--- src/rtl/tetris_key_pkg.sv ---
// Shared key/command definitions for the PS/2 decoder, key command queue and game engine.
package tetris_key_pkg;

    localparam int unsigned CMD_W   = 4;
    localparam int unsigned NUM_BTN = 9;

    localparam int unsigned BTN_ENTER = 0;
    localparam int unsigned BTN_RIGHT = 1;
    localparam int unsigned BTN_LEFT  = 2;
    localparam int unsigned BTN_DOWN  = 3;
    localparam int unsigned BTN_UP    = 4;
    localparam int unsigned BTN_SPACE = 5;
    localparam int unsigned BTN_ESC   = 6;
    localparam int unsigned BTN_M     = 7;
    localparam int unsigned BTN_P     = 8;

    typedef enum logic [CMD_W-1:0] {
        CMD_NONE      = 4'd0,
        CMD_ENTER     = 4'd1,
        CMD_RIGHT     = 4'd2,
        CMD_LEFT      = 4'd3,
        CMD_DOWN      = 4'd4,
        CMD_UP        = 4'd5,
        CMD_DROP      = 4'd6,
        CMD_ESC       = 4'd7,
        CMD_MUTE_TGL  = 4'd8,
        CMD_PAUSE_TGL = 4'd9
    } cmd_e;

    // Gameplay keys (moves, rotate, drop) that are dropped while paused.
    localparam logic [NUM_BTN-1:0] PAUSE_GATED = 9'b0_0011_1110;

    function automatic logic [CMD_W-1:0] lowest_set_idx(input logic [NUM_BTN-1:0] v);
        lowest_set_idx = '0;
        for (int i = NUM_BTN - 1; i >= 0; i--) begin
            if (v[i]) lowest_set_idx = CMD_W'(i);
        end
    endfunction

endpackage

--- src/rtl/cmd_fifo.sv ---
// Generic synchronous first-word-fall-through FIFO with registered head, full, empty and count.
module cmd_fifo #(
    parameter int unsigned DEPTH = 8,
    parameter int unsigned WIDTH = 4
) (
    input  logic                     clk,
    input  logic                     rst_n,
    input  logic                     i_wr_en,
    input  logic [WIDTH-1:0]         i_wr_data,
    input  logic                     i_rd_en,
    output logic [WIDTH-1:0]         o_rd_data,
    output logic                     o_full,
    output logic                     o_empty,
    output logic [$clog2(DEPTH):0]   o_count
);

    localparam int unsigned PTR_W = $clog2(DEPTH);
    localparam int unsigned CNT_W = PTR_W + 1;

    logic [WIDTH-1:0] r_mem [DEPTH];
    logic [PTR_W-1:0] r_wr_ptr;
    logic [PTR_W-1:0] r_rd_ptr;
    logic [CNT_W-1:0] r_count;
    logic [WIDTH-1:0] r_head;
    logic             r_full;
    logic             r_empty;

    logic             w_push;
    logic             w_pop;
    logic [PTR_W-1:0] w_rd_ptr_inc;
    logic [CNT_W-1:0] w_count_nxt;
    logic [WIDTH-1:0] w_head_nxt;

    // Head register tracks the next entry so the output holds its last value when empty.
    always_comb begin
        w_pop        = i_rd_en & (r_count != '0);
        w_push       = i_wr_en & ((r_count != CNT_W'(DEPTH)) | w_pop);
        w_rd_ptr_inc = r_rd_ptr + PTR_W'(1);
        w_count_nxt  = r_count + CNT_W'(w_push) - CNT_W'(w_pop);
        w_head_nxt   = r_head;
        if (w_pop) begin
            if (r_count > CNT_W'(1)) begin
                w_head_nxt = r_mem[w_rd_ptr_inc];
            end else if (w_push) begin
                w_head_nxt = i_wr_data;
            end
        end else if ((r_count == '0) && w_push) begin
            w_head_nxt = i_wr_data;
        end
    end

    always_ff @(posedge clk) begin
        if (w_push) r_mem[r_wr_ptr] <= i_wr_data;
    end

    always_ff @(posedge clk or negedge rst_n) begin
        if (!rst_n) begin
            r_wr_ptr <= '0;
            r_rd_ptr <= '0;
            r_count  <= '0;
            r_head   <= '0;
            r_full   <= 1'b0;
            r_empty  <= 1'b1;
        end else begin
            if (w_push) r_wr_ptr <= r_wr_ptr + PTR_W'(1);
            if (w_pop)  r_rd_ptr <= w_rd_ptr_inc;
            r_count <= w_count_nxt;
            r_head  <= w_head_nxt;
            r_full  <= (w_count_nxt == CNT_W'(DEPTH));
            r_empty <= (w_count_nxt == '0);
        end
    end

    assign o_rd_data = r_head;
    assign o_full    = r_full;
    assign o_empty   = r_empty;
    assign o_count   = r_count;

endmodule

--- src/rtl/key_cmd_queue.sv ---
// Turns PS/2 key events into queued game commands over valid/ready.
// Optional repeat suppression is enabled by defining KEY_CMD_HOLDOFF_EN.
module key_cmd_queue
    import tetris_key_pkg::*;
#(
    parameter int unsigned DEPTH          = 8,
    parameter int unsigned HOLDOFF_CYCLES = 2500000
) (
    input  logic                     clk,
    input  logic                     rst,
    input  logic [NUM_BTN-1:0]       buttons,
    output logic                     cmd_valid,
    input  logic                     cmd_ready,
    output logic [CMD_W-1:0]         cmd_code,
    output logic                     paused,
    output logic                     muted,
    output logic                     overflow,
    output logic [$clog2(DEPTH):0]   fill_level
);

    logic [NUM_BTN-1:0] r_pending;
    logic               r_paused;
    logic               r_muted;
    logic               r_overflow;

    logic [NUM_BTN-1:0] w_events;
    logic [NUM_BTN-1:0] w_clear;
    logic [NUM_BTN-1:0] w_sel_onehot;
    logic [CMD_W-1:0]   w_sel_idx;
    logic [CMD_W-1:0]   w_sel_code;
    logic               w_sel_valid;
    logic               w_fifo_full;
    logic               w_fifo_empty;
    logic               w_pop;
    logic               w_push;
    logic               w_suppress;

    // New events this cycle: gated pulses plus level changes on the toggle keys.
    always_comb begin
        w_events        = buttons & ~(r_paused ? PAUSE_GATED : '0);
        w_events[BTN_M] = buttons[BTN_M] ^ r_muted;
        w_events[BTN_P] = buttons[BTN_P] ^ r_paused;
    end

    assign w_sel_valid  = |r_pending;
    assign w_sel_idx    = lowest_set_idx(r_pending);
    assign w_sel_code   = w_sel_idx + CMD_W'(1);
    assign w_sel_onehot = NUM_BTN'(1) << w_sel_idx;
    assign w_pop        = ~w_fifo_empty & cmd_ready;
    assign w_push       = w_sel_valid & ~w_suppress & (~w_fifo_full | w_pop);
    assign w_clear      = (w_push | (w_sel_valid & w_suppress)) ? w_sel_onehot : '0;

`ifdef KEY_CMD_HOLDOFF_EN
    localparam int unsigned HOLD_W = $clog2(HOLDOFF_CYCLES + 1);

    logic [HOLD_W-1:0] r_hold_cnt;
    logic [CMD_W-1:0]  r_last_code;

    // Counter starts saturated so the first command after reset is never suppressed.
    always_ff @(posedge clk or negedge rst) begin
        if (!rst) begin
            r_hold_cnt  <= HOLD_W'(HOLDOFF_CYCLES);
            r_last_code <= '0;
        end else if (w_push) begin
            r_hold_cnt  <= '0;
            r_last_code <= w_sel_code;
        end else if (r_hold_cnt != HOLD_W'(HOLDOFF_CYCLES)) begin
            r_hold_cnt <= r_hold_cnt + HOLD_W'(1);
        end
    end

    assign w_suppress = w_sel_valid
                      & (w_sel_code == r_last_code)
                      & (r_hold_cnt < HOLD_W'(HOLDOFF_CYCLES))
                      & (w_sel_code != CMD_ENTER)
                      & (w_sel_code != CMD_MUTE_TGL)
                      & (w_sel_code != CMD_PAUSE_TGL);
`else
    assign w_suppress = 1'b0;
`endif

    // A new event on a bit still pending after this cycle's clear is a lost event.
    always_ff @(posedge clk or negedge rst) begin
        if (!rst) begin
            r_pending  <= '0;
            r_paused   <= 1'b0;
            r_muted    <= 1'b0;
            r_overflow <= 1'b0;
        end else begin
            r_pending  <= (r_pending & ~w_clear) | w_events;
            r_paused   <= buttons[BTN_P];
            r_muted    <= buttons[BTN_M];
            r_overflow <= r_overflow | (|(w_events & r_pending & ~w_clear));
        end
    end

    cmd_fifo #(
        .DEPTH (DEPTH),
        .WIDTH (CMD_W)
    ) u_fifo (
        .clk       (clk),
        .rst_n     (rst),
        .i_wr_en   (w_push),
        .i_wr_data (w_sel_code),
        .i_rd_en   (cmd_ready),
        .o_rd_data (cmd_code),
        .o_full    (w_fifo_full),
        .o_empty   (w_fifo_empty),
        .o_count   (fill_level)
    );

    assign cmd_valid = ~w_fifo_empty;
    assign paused    = r_paused;
    assign muted     = r_muted;
    assign overflow  = r_overflow;

endmodule

--- config.mk ---
export PLATFORM = ihp-sg13g2
export DESIGN_NAME = key_cmd_queue
export DESIGN_NICKNAME = d
export VERILOG_FILES = /design/src/rtl/tetris_key_pkg.sv /design/src/rtl/cmd_fifo.sv /design/src/rtl/key_cmd_queue.sv
export SDC_FILE = /design/constraint.sdc
export NUM_CORES = 1
export LEC_CHECK = 0
export BUFFER_PORTS_ARGS = -buffer_cell sg13g2_buf_1
export CAP_MARGIN = 10
export CORE_AREA = 25 25 111 199
export CTS_BUF_LIST = sg13g2_buf_8
export DETAILED_ROUTE_END_ITERATION = 8
export DIE_AREA = 0 0 136 224
export GPL_ROUTABILITY_DRIVEN = 0
export GPL_TIMING_DRIVEN = 0
export PLACE_DENSITY_LB_ADDON = 0.25
export SLEW_MARGIN = 20
export SYNTH_ARGS = -nofsm -noshare
export SYNTH_HDL_FRONTEND = slang
export SYNTH_HIERARCHICAL = 1
export SYNTH_SLANG_ARGS = --single-unit
export TNS_END_PERCENT = 1
--- constraint.sdc ---
create_clock -name clk -period 3.69 [get_ports clk]
set_clock_uncertainty 0.15 [all_clocks]
set_input_delay 0.5535 -clock clk [delete_from_list [all_inputs] [get_ports clk]]
set_output_delay 0.5535 -clock clk [all_outputs]
set_load 0.05 [all_outputs]
==> results of run 1 <==
-- stage by stage --
stage | hold WS [ns] | worst slack (ns) | util (%) | instances
after global placement | 0.1396 | 1.198 | 42.06 | 361
final | 0.1484 | 1.112 | 45.87 | 400
after CTS | 0.1476 | 1.116 | 45.87 | 400
after detailed placement | 0.1392 | 0.8933 | 42.96 | 379
after floorplan | 0.1378 | 1.771 | - | 338
after global routing | 0.1708 | 0.9593 | 45.87 | 400
-- logic make-up after synthesis --
family,synth area share [%]
simple gates,18.27
flops,51.38
mux,15.35
compound gates,7.418
buf+inv,4.662
xor+xnor,2.791
other cells,0.1269
-- routing by layer --
layer | vias to the layer above | part of all wire (%)
Metal4 | 0 | 8.2
Metal3 | 95 | 33
Metal5 | - | 0
Metal2 | 1145 | 59
Metal1 | 1273 | -
-- final timing paths --
check	cells after the start	from	end	slack [ns]
max	11	cmd_ready	u_fifo/r_mem[3][2]	1.11
max in group asynchronous	4	rst	u_fifo/r_wr_ptr[1]	2.31
min	2	u_fifo/o_rd_data[0]	u_fifo/o_rd_data[0]	0.15
min reg2reg	2	u_fifo/o_rd_data[0]	u_fifo/o_rd_data[0]	0.15
min in group asynchronous	2	rst	u_fifo/o_rd_data[1]	0.51
max reg2reg	10	u_fifo/o_empty	u_fifo/r_mem[3][2]	1.58
-- report_power, final --
| group | switching [mW] | internal [mW] |
|---|---|---|
| clock network | 0.182 | 0.337 |
| logic | 0.400 | 0.375 |
| registers | 0.0967 | 1.16 |
| total | 0.679 | 1.87 |
-- cells in the mapped netlist --
cell type,instances,area [um2]
dfrbpq_1,60,2939
mux2_1,40,725.8
inv_1,20,108.9
o21ai_1,19,172.4
nor2_1,18,130.6
buf_1,15,108.9
nand2_1,14,101.6
nand3_1,13,117.9
a21oi_1,12,108.9
nand2b_1,10,90.72
nor2b_1,10,90.72
xnor2_1,10,145.2
nand3b_1,8,101.6
nand4_1,7,76.20
a22oi_1,6,65.09
or2_1,6,54.43
a21o_1,5,63.50
and2_1,4,36.29
and3_1,4,50.80
mux4_1,4,152.4
nor3_1,4,36.29
nor4_1,4,43.55
and4_1,2,29.03
buf_2,2,18.14
nor4_2,2,43.55
or4_1,2,29.03
a21oi_2,1,14.52
buf_8,1,23.59
inv_2,1,7.258
or3_1,1,12.70
tiehi,1,7.258
xor2_1,1,14.52
-- flip-flops by register name, summed over array words and instances (netlist names) --
| name | flops |
|---|---|
| u_fifo/r_mem | 32 |
| overflow | 1 |
| u_fifo/r_rd_ptr | 3 |
| muted | 1 |
| r_pending | 9 |
| u_fifo/o_empty | 1 |
| u_fifo/o_full | 1 |
| u_fifo/o_count | 4 |
| paused | 1 |
| u_fifo/r_wr_ptr | 3 |
| u_fifo/o_rd_data | 4 |
-- worst max-delay path, stage by stage --
cell and delay [ns]:
buf_1 0.08, buf_1 0.18, nor2b_1 0.23, nor2_1 0.13, a21oi_1 0.30, inv_2 0.07, a21oi_2 0.11, buf_8 0.10
buf_1 0.16, nand4_1 0.39, mux2_1 0.22
-- layout make-up --
type                    instances  area, um2
plain buffers                  18      150.6
clock buffers                  17      401.0
clock inverters                 4      21.77
fillers                       884       7867
inverters                      21      116.1
multi-input cells             207       2507
flip-flops and latches         60       2939
tie cells                      32      232.2
repair buffers                 41      297.6
==> results_tabular.tex, run 1 <==
\begin{tabular}{lr}
\hline
Metric & Value \\
\hline
\multicolumn{2}{l}{\textbf{Critical path}} \\
Critical Path AT & 2.53 ns \\
Critical path type & in2reg \\
Critical path required time & 3.65 ns \\
Worst Setup Start Kind & input pin \\
Crit Path Max Fanout & 8 \\
Type of destination of the critical path & flop \\
\multicolumn{2}{l}{\textbf{Place}} \\
Count of input and output buffers & 23 \\
Placed Area & 6243 um2 \\
Estimated wirelength of the detail-placed design & 8893 um \\
\multicolumn{2}{l}{\textbf{Clocking}} \\
Clock insertion delay at the later pin of the skew report & 0.23 ns \\
CTS tree & done \\
Root Buffer Master & buf\_8 \\
Resized cells post-CTS & 0 \\
Clock Path Buffers & 2 \\
Number of buffers inserted by hold repair at cts & 0 \\
Clock Sinks & 60 \\
Total CTS buffers & 17 \\
Clk pin slew, worst setup/hold paths & 0.03 ns \\
Post-CTS Setup Inserts & 0 \\
H-tree lvl count & 4 \\
\multicolumn{2}{l}{\textbf{Run status}} \\
Violations in the final reports & fanout limit \\
Outcome & complete, but fails checks \\
\multicolumn{2}{l}{\textbf{Finish}} \\
Antenna diode count & 0 \\
Most common cell after layout, fill and taps aside & dfrbpq\_1 \\
Layout Nets & 410 \\
Fraction of final layout cells sized beyond drive strength 1 & 6.000\% \\
Area growth syn-to-layout & 16.52\% \\
Final non-filler cell area & 6666 um2 \\
Top library cells by usage in the layout, fill and taps aside & dfrbpq\_1 (60), buf\_1 (56), mux2\_1 (40) \\
\multicolumn{2}{l}{\textbf{Timing}} \\
Fraction of the cycle the final worst path needs & 69.87\% \\
Slew of the pin with the lowest slew margin & 0.4269 ns \\
Final hold violations & 0 \\
Number of pins with negative max-slew slack in the final report & 0 \\
Number of max-fanout violations in the final report & 1 \\
Setup repair after global routing missed its margin & no \\
Total of endpoints with negative setup slack in the final report & 0 \\
Clock period minus worst slack & 2.578 ns \\
Setup TNS & 0 ns \\
Achievable clock frequency & 387.9 MHz \\
Worst-case headroom to the max-slew limit & 82.97\% \\
\multicolumn{2}{l}{\textbf{Power}} \\
Leak & 521.6 nW \\
Worst-case vdd ir drop & 0.003306 V \\
Power after layout & 2.554 mW \\
Power per standard cell area & 383.1 nW/um2 \\
\multicolumn{2}{l}{\textbf{Global route}} \\
Initial antenna violation count & 0 \\
Busiest metal layer after global routing & Metal2 \\
First-pass GRT wire length & 17220 um \\
Vias in the first global route & 2544 \\
Global Route Metal3 Usage & 6.356\% \\
Metal2 track demand over resource in global routing & 15.53\% \\
Global Route Metal4 Usage & 0.4679\% \\
Pin count of the biggest net entering global routing & 17 \\
Total routing usage reported by global routing & 5.359\% \\
GRT Residual Overflow & 0 \\
\multicolumn{2}{l}{\textbf{Route}} \\
Vias & 2513 \\
Routed Wire Length & 11090 um \\
Count of antenna-violating nets left after detailed routing & 0 \\
WL per Instance & 27.71 um \\
Routed length on Metal3 & 3660 um \\
DRT Metal2 WL & 6515 um \\
Detailed Routing Iterations Pass 1 & 4 \\
1st-iter DRT viols & 233 \\
Metal4 WL & 910 um \\
Drt via density & 6.283 \\
Total DRC errors in the routed layout & 0 \\
\multicolumn{2}{l}{\textbf{Die}} \\
Overall die area & 30460 um2 \\
I/O Pins & 24 \\
Taps Inserted & 0 \\
Core Area & 14530 um2 \\
Number of rows created at floorplan & 45 \\
Horiz. Die Dim & 136 um \\
Starting density of the core & 39.36\% \\
Die outline height & 224 um \\
\multicolumn{2}{l}{\textbf{Synth}} \\
Area of the mapped netlist & 5721 um2 \\
Gate Count Post-Synth & 307 \\
Avg Cell Area, Syn & 18.63 um2 \\
Synth Warn \# & 4 \\
Portion of the post-synthesis area used by sequential elements & 51.38\% \\
Post-synthesis sequential element count & 60 \\
Number of distinct standard cells referenced by the synthesized netlist & 32 \\
\multicolumn{2}{l}{\textbf{Worst hold path}} \\
Worst hold path class & reg2reg \\
\multicolumn{2}{l}{\textbf{Flow run}} \\
Max cap viols & 0 \\
\hline
\end{tabular}
Note: power is estimated with default switching activity, not from simulation.
==> run 2, diff against run 1 <==
- ABC_AREA: not set -> 1
- CORE_AREA: 25 25 111 199 -> 25 25 110 196
- DIE_AREA: 0 0 136 224 -> 0 0 135 221
- clock period: 3.69 -> 2.2 ns (I/O delays scaled with it)
==> run 2 against run 1 <==
Against the previous run:
- the run still ends with fanout limit unresolved
- clock power increased by 69%
- setup slack got worse by 0.49 ns
- wire length down 5.1%
- global-route usage decreased by 0.22 points
- first-iteration DRC count fell by 25%
- area after synthesis down 2.6%
- sequential share of layout area is 1.6 points higher
- critical path type is now reg2reg
- final area is 3.4% lower
==> results_tabular.tex, run 2 <==
\begin{tabular}{lr}
\hline
Metric & Value \\
\hline
\multicolumn{2}{l}{\textbf{Run status}} \\
Outcome & complete, but fails checks (unchanged) \\
Violations in the final reports & fanout limit (unchanged) \\
\multicolumn{2}{l}{\textbf{Critical path}} \\
Critical Path AT & 1.52 ns (was 2.53 ns) \\
Cell family with the largest share of critical-path delay & simple AND/OR/NAND/NOR gates (unchanged) \\
Worst-path cell chain & nor2\_2 -> nand2\_2 -> nor2\_2 -> a21oi\_2 -> nand2\_2 -> nor2b\_2 -> nand3\_1 -> buf\_2 -> buf\_1 -> o21ai\_1 (was buf\_1 -> buf\_1 -> nor2b\_1 -> nor2\_1 -> a21oi\_1 -> inv\_2 -> a21oi\_2 -> buf\_8 -> buf\_1 -> nand4\_1 -> mux2\_1) \\
CP max stage delay & 0.23 ns (was 0.39 ns) \\
Critical path type & reg2reg (was in2reg) \\
Worst Setup Start Kind & flop (was input pin) \\
Crit Path Max Fanout & 8 (unchanged) \\
Buffers and inverters on the worst path & 2 (was 5) \\
Critical path required time & 2.14 ns (was 3.65 ns) \\
Cell depth of the worst setup path & 10 (was 11) \\
Worst path slowest cell & dfrbpq\_1 (was nand4\_1) \\
Depth of the worst register-to-register path & 10 (unchanged) \\
Type of destination of the critical path & flop (unchanged) \\
\multicolumn{2}{l}{\textbf{Route}} \\
Drt via density & 5.741 (was 6.283) \\
Routed Wire Length & 10520 um (was 11090 um) \\
Vias & 2549 (was 2513) \\
Count of antenna-violating nets left after detailed routing & 0 (unchanged) \\
Routed length on Metal3 & 3538 um (was 3660 um) \\
1st-iter DRT viols & 175 (was 233) \\
Top layer reached by signal wires & Metal4 (unchanged) \\
Total DRC errors in the routed layout & 0 (unchanged) \\
WL per Instance & 23.69 um (was 27.71 um) \\
DRT Metal2 WL & 6140 um (was 6515 um) \\
Detailed Routing Iterations Pass 1 & 5 (was 4) \\
Metal4 WL & 838 um (was 910 um) \\
\multicolumn{2}{l}{\textbf{Timing}} \\
Setup TNS & 0 ns (unchanged) \\
Total of endpoints with negative setup slack in the final report & 0 (unchanged) \\
Final hold violations & 0 (unchanged) \\
Worst-case headroom to the max-slew limit & 85.25\% (was 82.97\%) \\
Setup repair after global routing missed its margin & no (unchanged) \\
Number of pins with negative max-slew slack in the final report & 0 (unchanged) \\
Fraction of the cycle the final worst path needs & 71.90\% \\
Achievable clock frequency & 632.2 MHz \\
Number of max-fanout violations in the final report & 1 (unchanged) \\
Slew of the pin with the lowest slew margin & 0.3698 ns (was 0.4269 ns) \\
Clock period minus worst slack & 1.582 ns \\
\multicolumn{2}{l}{\textbf{Power}} \\
Power per standard cell area & 662.4 nW/um2 (was 383.1 nW/um2) \\
Power after layout & 4.266 mW (was 2.554 mW) \\
Worst-case vdd ir drop & 0.007589 V (was 0.003306 V) \\
Leak & 499.7 nW (was 521.6 nW) \\
\multicolumn{2}{l}{\textbf{Die}} \\
I/O Pins & 24 (unchanged) \\
Starting density of the core & 39.67\% (was 39.36\%) \\
Number of rows created at floorplan & 44 (was 45) \\
Horiz. Die Dim & 135 um (was 136 um) \\
Die outline height & 221 um (was 224 um) \\
Overall die area & 29840 um2 (was 30460 um2) \\
Core Area & 14050 um2 (was 14530 um2) \\
Taps Inserted & 0 (unchanged) \\
\multicolumn{2}{l}{\textbf{Finish}} \\
Area growth syn-to-layout & 15.53\% (was 16.52\%) \\
Layout Nets & 454 (was 410) \\
Fraction of final layout cells sized beyond drive strength 1 & 13.06\% (was 6.000\%) \\
Largest register by flop count & u\_fifo/r\_mem (unchanged) \\
Most common cell after layout, fill and taps aside & nand2\_1 (was dfrbpq\_1) \\
Top library cells by usage in the layout, fill and taps aside & nand2\_1 (80), dfrbpq\_1 (60), o21ai\_1 (44) (was dfrbpq\_1 (60), buf\_1 (56), mux2\_1 (40)) \\
Largest register FFs & 32 (unchanged) \\
Number of standard cells in the layout, taps in and fillers out & 444 (was 400) \\
Antenna diode count & 0 (unchanged) \\
Top Registers & u\_fifo/r\_mem: 32 flops, r\_pending: 9 flops (unchanged) \\
\multicolumn{2}{l}{\textbf{Synth}} \\
Number of distinct standard cells referenced by the synthesized netlist & 27 (was 32) \\
Synth Warn \# & 4 (unchanged) \\
Area contributors post-synth & dfrbpq\_1 (53\%), nand2\_1 (10\%), o21ai\_1 (7.2\%), nand3\_1 (3.9\%), inv\_1 (3.7\%) (was dfrbpq\_1 (51\%), mux2\_1 (13\%), o21ai\_1 (3.0\%), mux4\_1 (2.7\%), xnor2\_1 (2.5\%)) \\
Portion of the post-synthesis area used by sequential elements & 52.74\% (was 51.38\%) \\
Post-synthesis sequential element count & 60 (unchanged) \\
Top cells by count, synth & nand2\_1 (80), dfrbpq\_1 (60), o21ai\_1 (44) (was dfrbpq\_1 (60), mux2\_1 (40), inv\_1 (20)) \\
Avg Cell Area, Syn & 15.40 um2 (was 18.63 um2) \\
Area share of and/or/nand/nor cells after synthesis & 26.17\% (was 18.27\%) \\
Gate Count Post-Synth & 362 (was 307) \\
Area of the mapped netlist & 5574 um2 (was 5721 um2) \\
Mux contribution to synthesized area & 0\% (was 15.35\%) \\
Complex-gate fraction of the synthesized area & 12.76\% (was 7.418\%) \\
Cell with the most instances after synthesis & nand2\_1 (was dfrbpq\_1) \\
Dominant combinational cell family by area after synthesis & simple AND/OR/NAND/NOR gates (unchanged) \\
Xor and xnor area share after synthesis & 2.604\% (was 2.791\%) \\
Area share of the largest cell type after synthesis & 52.74\% (was 51.38\%) \\
Synth area leader & dfrbpq\_1 (unchanged) \\
Top\_reg\_cell synth & dfrbpq\_1 (unchanged) \\
\multicolumn{2}{l}{\textbf{Clocking}} \\
Root Buffer Master & buf\_8 (unchanged) \\
Clock insertion delay at the later pin of the skew report & 0.22 ns (was 0.23 ns) \\
Total CTS buffers & 17 (unchanged) \\
Resized cells post-CTS & 0 (unchanged) \\
Clk pin slew, worst setup/hold paths & 0.03 ns (about the same) \\
Clock Sinks & 60 (unchanged) \\
Post-CTS Setup Inserts & 0 (unchanged) \\
CTS tree & done (unchanged) \\
Clock Path Buffers & 2 (unchanged) \\
Number of buffers inserted by hold repair at cts & 0 (unchanged) \\
H-tree lvl count & 4 (unchanged) \\
\multicolumn{2}{l}{\textbf{Place}} \\
Placed insts & 423 (was 379) \\
Estimated wirelength of the detail-placed design & 8399 um (was 8893 um) \\
Count of input and output buffers & 23 (unchanged) \\
\multicolumn{2}{l}{\textbf{Global route}} \\
Pin count of the biggest net entering global routing & 17 (unchanged) \\
Vias in the first global route & 2383 (was 2544) \\
GRT Residual Overflow & 0 (unchanged) \\
Total routing usage reported by global routing & 5.140\% (was 5.359\%) \\
First-pass GRT wire length & 15980 um (was 17220 um) \\
Initial antenna violation count & 0 (unchanged) \\
\multicolumn{2}{l}{\textbf{Worst hold path}} \\
Worst hold path class & in2reg (was reg2reg) \\
Worst hold stages & 1 (was 2) \\
\multicolumn{2}{l}{\textbf{Flow run}} \\
Max cap viols & 0 (unchanged) \\
\hline
\end{tabular}
run 2: final timing paths:
path                                     from  slack [ns]            endpoint
setup / recovery                 r_pending[7]        0.62  u_fifo/r_mem[3][2]
hold / removal                     buttons[8]        0.06              paused
setup reg to reg                 r_pending[7]        0.62  u_fifo/r_mem[3][2]
hold reg to reg            u_fifo/r_mem[6][0]        0.14  u_fifo/r_mem[6][0]
max in group asynchronous                 rst        1.13        r_pending[8]
min in group asynchronous                 rst        0.40        r_pending[2]
run 2: layer usage:
layer / vias up / GRT usage (%)
Metal1: 1368 / -
Metal2: 1113 / 14.81
Metal3: 68 / 6.308
Metal4: 0 / 0.4157
Metal5: - / 0
run 2: logic make-up after synthesis:
logic type / after synthesis
and+or+nand+nor: 169
AOI/OAI and AO/OA: 72
DFF: 60
buffers and inverters: 50
xor gates and xnor gates: 10
other: 1
run 2: stage by stage:
stage	setup WS [ns]	utilization, %	hold WS [ns]	instance area [um2]
after floorplan	0.7924	-	0.1180	5799
after global placement	0.5095	42.46	0.1283	5966
after detailed placement	0.3836	42.82	0.1314	6017
after CTS	0.5914	45.83	0.04270	6439
after global routing	0.4678	45.83	0.03997	6439
final	0.6182	45.83	0.05728	6439
run 2: power breakdown:
group          internal (mW)  total, mW  switching (mW)
registers               1.98       2.16           0.183
clock network          0.566      0.879           0.313
logic                  0.393       1.23           0.833
total                   2.94       4.27            1.33
run 2: area by class of cell:
| class | instances | area [um2] |
|---|---|---|
| Multi-Input combinational cell | 251 | 2315 |
| Timing Repair Buffer | 30 | 217.7 |
| Sequential cell | 60 | 2939 |
| Tie cell | 32 | 232.2 |
| Inverter | 43 | 254.0 |
| Fill cell | 880 | 7611 |
| Clock buffer | 17 | 401.0 |
| Clock inverter | 4 | 21.77 |
| Buffer | 7 | 58.06 |
run 2: worst register-to-register path: cells and delay by family, from the launching register on:
kind	cells	stage delay, ns
AOI/OAI and AO/OA	2	0.23
buffers and inverters	2	0.24
DFF	1	0.23
and+or+nand+nor	6	0.58
==> run 3, diff against run 2 <==
- ABC_AREA: 1 -> 0
- CORE_AREA: 25 25 110 196 -> 25 25 111 199
- DIE_AREA: 0 0 135 221 -> 0 0 136 224
- clock period: 2.2 -> 1.3 ns (I/O delays scaled with it)
==> run 3 against run 2 <==
Against the previous run:
- cell count down 0.45%
- sequential cell count unchanged
- the flow finishes with violations (fanout limit, setup timing)
- non-clock buffer count up 53
- die area up 2.1%
- count of clock-buffer cells in the layout unchanged
- largest power group unchanged
- sequential share of layout area down 5.0 points
- critical endpoint is now u_fifo/r_mem[3][3]
- global-route usage up 0.28 points
==> results_tabular.tex, run 3 (same netlist as run 1, synthesis figures left out) <==
\begin{tabular}{lr}
\hline
Metric & Value \\
\hline
\multicolumn{2}{l}{\textbf{Flow run}} \\
Max cap viols & 0 (unchanged) \\
\multicolumn{2}{l}{\textbf{Timing}} \\
Setup slack of the critical path after layout & -0.1174 ns (was 0.6182 ns) \\
Number of pins with negative max-slew slack in the final report & 0 (unchanged) \\
Slew of the pin with the lowest slew margin & 0.2695 ns (was 0.3698 ns) \\
Clock period minus worst slack & 1.417 ns (was 1.582 ns) \\
Setup repair after global routing missed its margin & yes (was no) \\
Final hold violations & 0 (unchanged) \\
Achievable clock frequency & 705.5 MHz (was 632.2 MHz) \\
Total of endpoints with negative setup slack in the final report & 42 (was 0) \\
Setup TNS & -3.827 ns (was 0 ns) \\
Worst-case headroom to the max-slew limit & 89.25\% (was 85.25\%) \\
Worst Hold Slack & 0.01606 ns (was 0.05728 ns) \\
Fraction of the cycle the final worst path needs & 109.0\% (was 71.90\%) \\
Number of max-fanout violations in the final report & 1 (unchanged) \\
\multicolumn{2}{l}{\textbf{Global route}} \\
First-pass GRT wire length & 17700 um (was 15980 um) \\
Pin count of the biggest net entering global routing & 17 (unchanged) \\
Total routing usage reported by global routing & 5.418\% (was 5.140\%) \\
Initial antenna violation count & 0 (unchanged) \\
GRT Residual Overflow & 0 (unchanged) \\
Vias in the first global route & 2630 (was 2383) \\
\multicolumn{2}{l}{\textbf{Finish}} \\
Layout fillers & 832 (was 880) \\
Most common cell after layout, fill and taps aside & buf\_1 (was nand2\_1) \\
Largest register FFs & 32 (unchanged) \\
Layout Nets & 441 (was 454) \\
Top library cells by usage in the layout, fill and taps aside & buf\_1 (56), dfrbpq\_1 (52), mux2\_1 (40) (was nand2\_1 (80), dfrbpq\_1 (60), o21ai\_1 (44)) \\
Fraction of final layout cells sized beyond drive strength 1 & 16.74\% (was 13.06\%) \\
Final non-filler cell area & 7270 um2 (was 6439 um2) \\
Top Registers & u\_fifo/r\_mem: 32 flops, r\_pending: 9 flops (unchanged) \\
Area growth syn-to-layout & 27.09\% (was 15.53\%) \\
Antenna diode count & 0 (unchanged) \\
Largest register by flop count & u\_fifo/r\_mem (unchanged) \\
\multicolumn{2}{l}{\textbf{Critical path}} \\
Depth of the worst register-to-register path & 9 (was 10) \\
Crit Path Max Fanout & 7 (was 8) \\
Critical Path AT & 1.37 ns (was 1.52 ns) \\
Critical path type & reg2reg (unchanged) \\
Type of destination of the critical path & flop (unchanged) \\
Critical path required time & 1.25 ns (was 2.14 ns) \\
Worst Setup Start Kind & flop (unchanged) \\
\multicolumn{2}{l}{\textbf{Clocking}} \\
Root Buffer Master & buf\_8 (unchanged) \\
Total CTS buffers & 17 (unchanged) \\
CTS tree & done (unchanged) \\
Clk pin slew, worst setup/hold paths & 0.03 ns (about the same) \\
H-tree lvl count & 4 (unchanged) \\
Clock Path Buffers & 2 (unchanged) \\
Clock Sinks & 60 (unchanged) \\
Clock insertion delay at the later pin of the skew report & 0.23 ns (was 0.22 ns) \\
\multicolumn{2}{l}{\textbf{Die}} \\
Die outline height & 224 um (was 221 um) \\
I/O Pins & 24 (unchanged) \\
Starting density of the core & 39.36\% (was 39.67\%) \\
Number of rows created at floorplan & 45 (was 44) \\
Horiz. Die Dim & 136 um (was 135 um) \\
Taps Inserted & 0 (unchanged) \\
Core Area & 14530 um2 (was 14050 um2) \\
Overall die area & 30460 um2 (was 29840 um2) \\
\multicolumn{2}{l}{\textbf{Power}} \\
Leak & 499.3 nW (was 499.7 nW) \\
Net load switching power & 2.033 mW (was 1.329 mW) \\
Power after layout & 7.549 mW (was 4.266 mW) \\
Power per standard cell area & 1038 nW/um2 (was 662.4 nW/um2) \\
Fraction of power consumed by combinational cells & 31.9\% (was 28.7\%) \\
Internal portion of total power & 5.515 mW (was 2.936 mW) \\
Sequential Power Share & 47.5\% (was 50.7\%) \\
Switch share & 26.94\% (was 31.16\%) \\
Clock Power Share & 20.7\% (was 20.6\%) \\
Worst-case vdd ir drop & 0.005111 V (was 0.007589 V) \\
\multicolumn{2}{l}{\textbf{Route}} \\
Vias & 2671 (was 2549) \\
1st-iter DRT viols & 106 (was 175) \\
Detailed Routing Iterations Pass 1 & 4 (was 5) \\
Routed Wire Length & 11580 um (was 10520 um) \\
Total DRC errors in the routed layout & 0 (unchanged) \\
WL per Instance & 26.20 um (was 23.69 um) \\
Count of antenna-violating nets left after detailed routing & 0 (unchanged) \\
Drt via density & 6.043 (was 5.741) \\
\multicolumn{2}{l}{\textbf{Place}} \\
Count of input and output buffers & 23 (unchanged) \\
Estimated wirelength of the detail-placed design & 8668 um (was 8399 um) \\
Placed Area & 6261 um2 (was 6017 um2) \\
Place WS & -0.8953 ns (was 0.3836 ns) \\
\multicolumn{2}{l}{\textbf{Run status}} \\
Outcome & complete, but fails checks (unchanged) \\
Violations in the final reports & fanout limit, setup timing (was fanout limit) \\
\multicolumn{2}{l}{\textbf{Worst hold path}} \\
Worst hold stages & 3 (was 1) \\
Worst hold path class & in2reg (unchanged) \\
\hline
\end{tabular}
run 3: cell count changes in the layout (fill, tap and decap cells not counted), moves of 10 or more:
cell and delta:
nand2_1 -68, mux2_1 +40, o21ai_1 -25, buf_1 +23, nand2_2 -12, nand3_1 -11
buf_2 +10
run 3: routing by layer:
metal / track usage (%) / up-vias / wire, um
Metal5: 0 / - / 21
Metal2: 15.60 / 1225 / 6921
Metal4: 0.2340 / 2 / 742
Metal3: 6.701 / 97 / 3897
Metal1: - / 1347 / -
run 3: what timing repair did:
| item | CTS | global route |
|---|---|---|
| resized for setup | 43 | 8 |
| endpoints found under the hold margin | 6 | 0 |
| pin swaps | 14 | 7 |
| hold buffers | 6 | 0 |
| setup buffers | 23 | 5 |
| endpoints found under the setup margin | 46 | 46 |
| cloned | 0 | 0 |
run 3: power by group through the flow:
stage	clock, mW	combinational [mW]	sequential (mW)
floorplan	0	1.51	3.70
global placement	0	2.10	3.59
detailed placement	0	2.20	3.60
CTS	1.59	2.39	3.58
global route	1.67	2.59	3.64
finish	1.56	2.41	3.58
run 3: per-stage QoR:
| step | util, % | instances |
|---|---|---|
| 3_3_place_gp | 42.18 | 361 |
| 2_1_floorplan | - | 338 |
| 6_report | 50.03 | 442 |
| 5_1_grt | 50.03 | 442 |
| 3_5_place_dp | 43.08 | 379 |
| 4_1_cts | 49.58 | 437 |
run 3: cell type report:
type	instances	area [um2]	area share, %
Buffer	15	150.6	2.071
Clock buffer	17	401.0	5.515
Clock inverter	15	81.65	1.123
Inverter	21	116.1	1.597
Multi-Input combinational cell	207	2575	35.41
Sequential cell	60	2954	40.63
Tie cell	32	232.2	3.194
Timing Repair Buffer	75	760.2	10.46
run 3: worst paths after layout:
kind	endpoint	slack [ns]	from
max	u_fifo/r_mem[3][3]	-0.12	r_pending[0]
min	r_pending[4]	0.02	buttons[4]
max reg2reg	u_fifo/r_mem[3][3]	-0.12	r_pending[0]
min reg2reg	u_fifo/o_rd_data[1]	0.15	u_fifo/o_rd_data[1]
min in group asynchronous	r_pending[3]	0.16	rst
max in group asynchronous	u_fifo/o_count[2]	0.30	rst
run 3: worst max-delay path: stages (launching register included):
cell and delay, ns:
dfrbpq_2 0.22, nor4_2 0.21, a21oi_2 0.13, inv_2 0.04, a21oi_2 0.04, buf_8 0.10
buf_16 0.07, nand4_1 0.05, buf_4 0.12, mux2_1 0.16
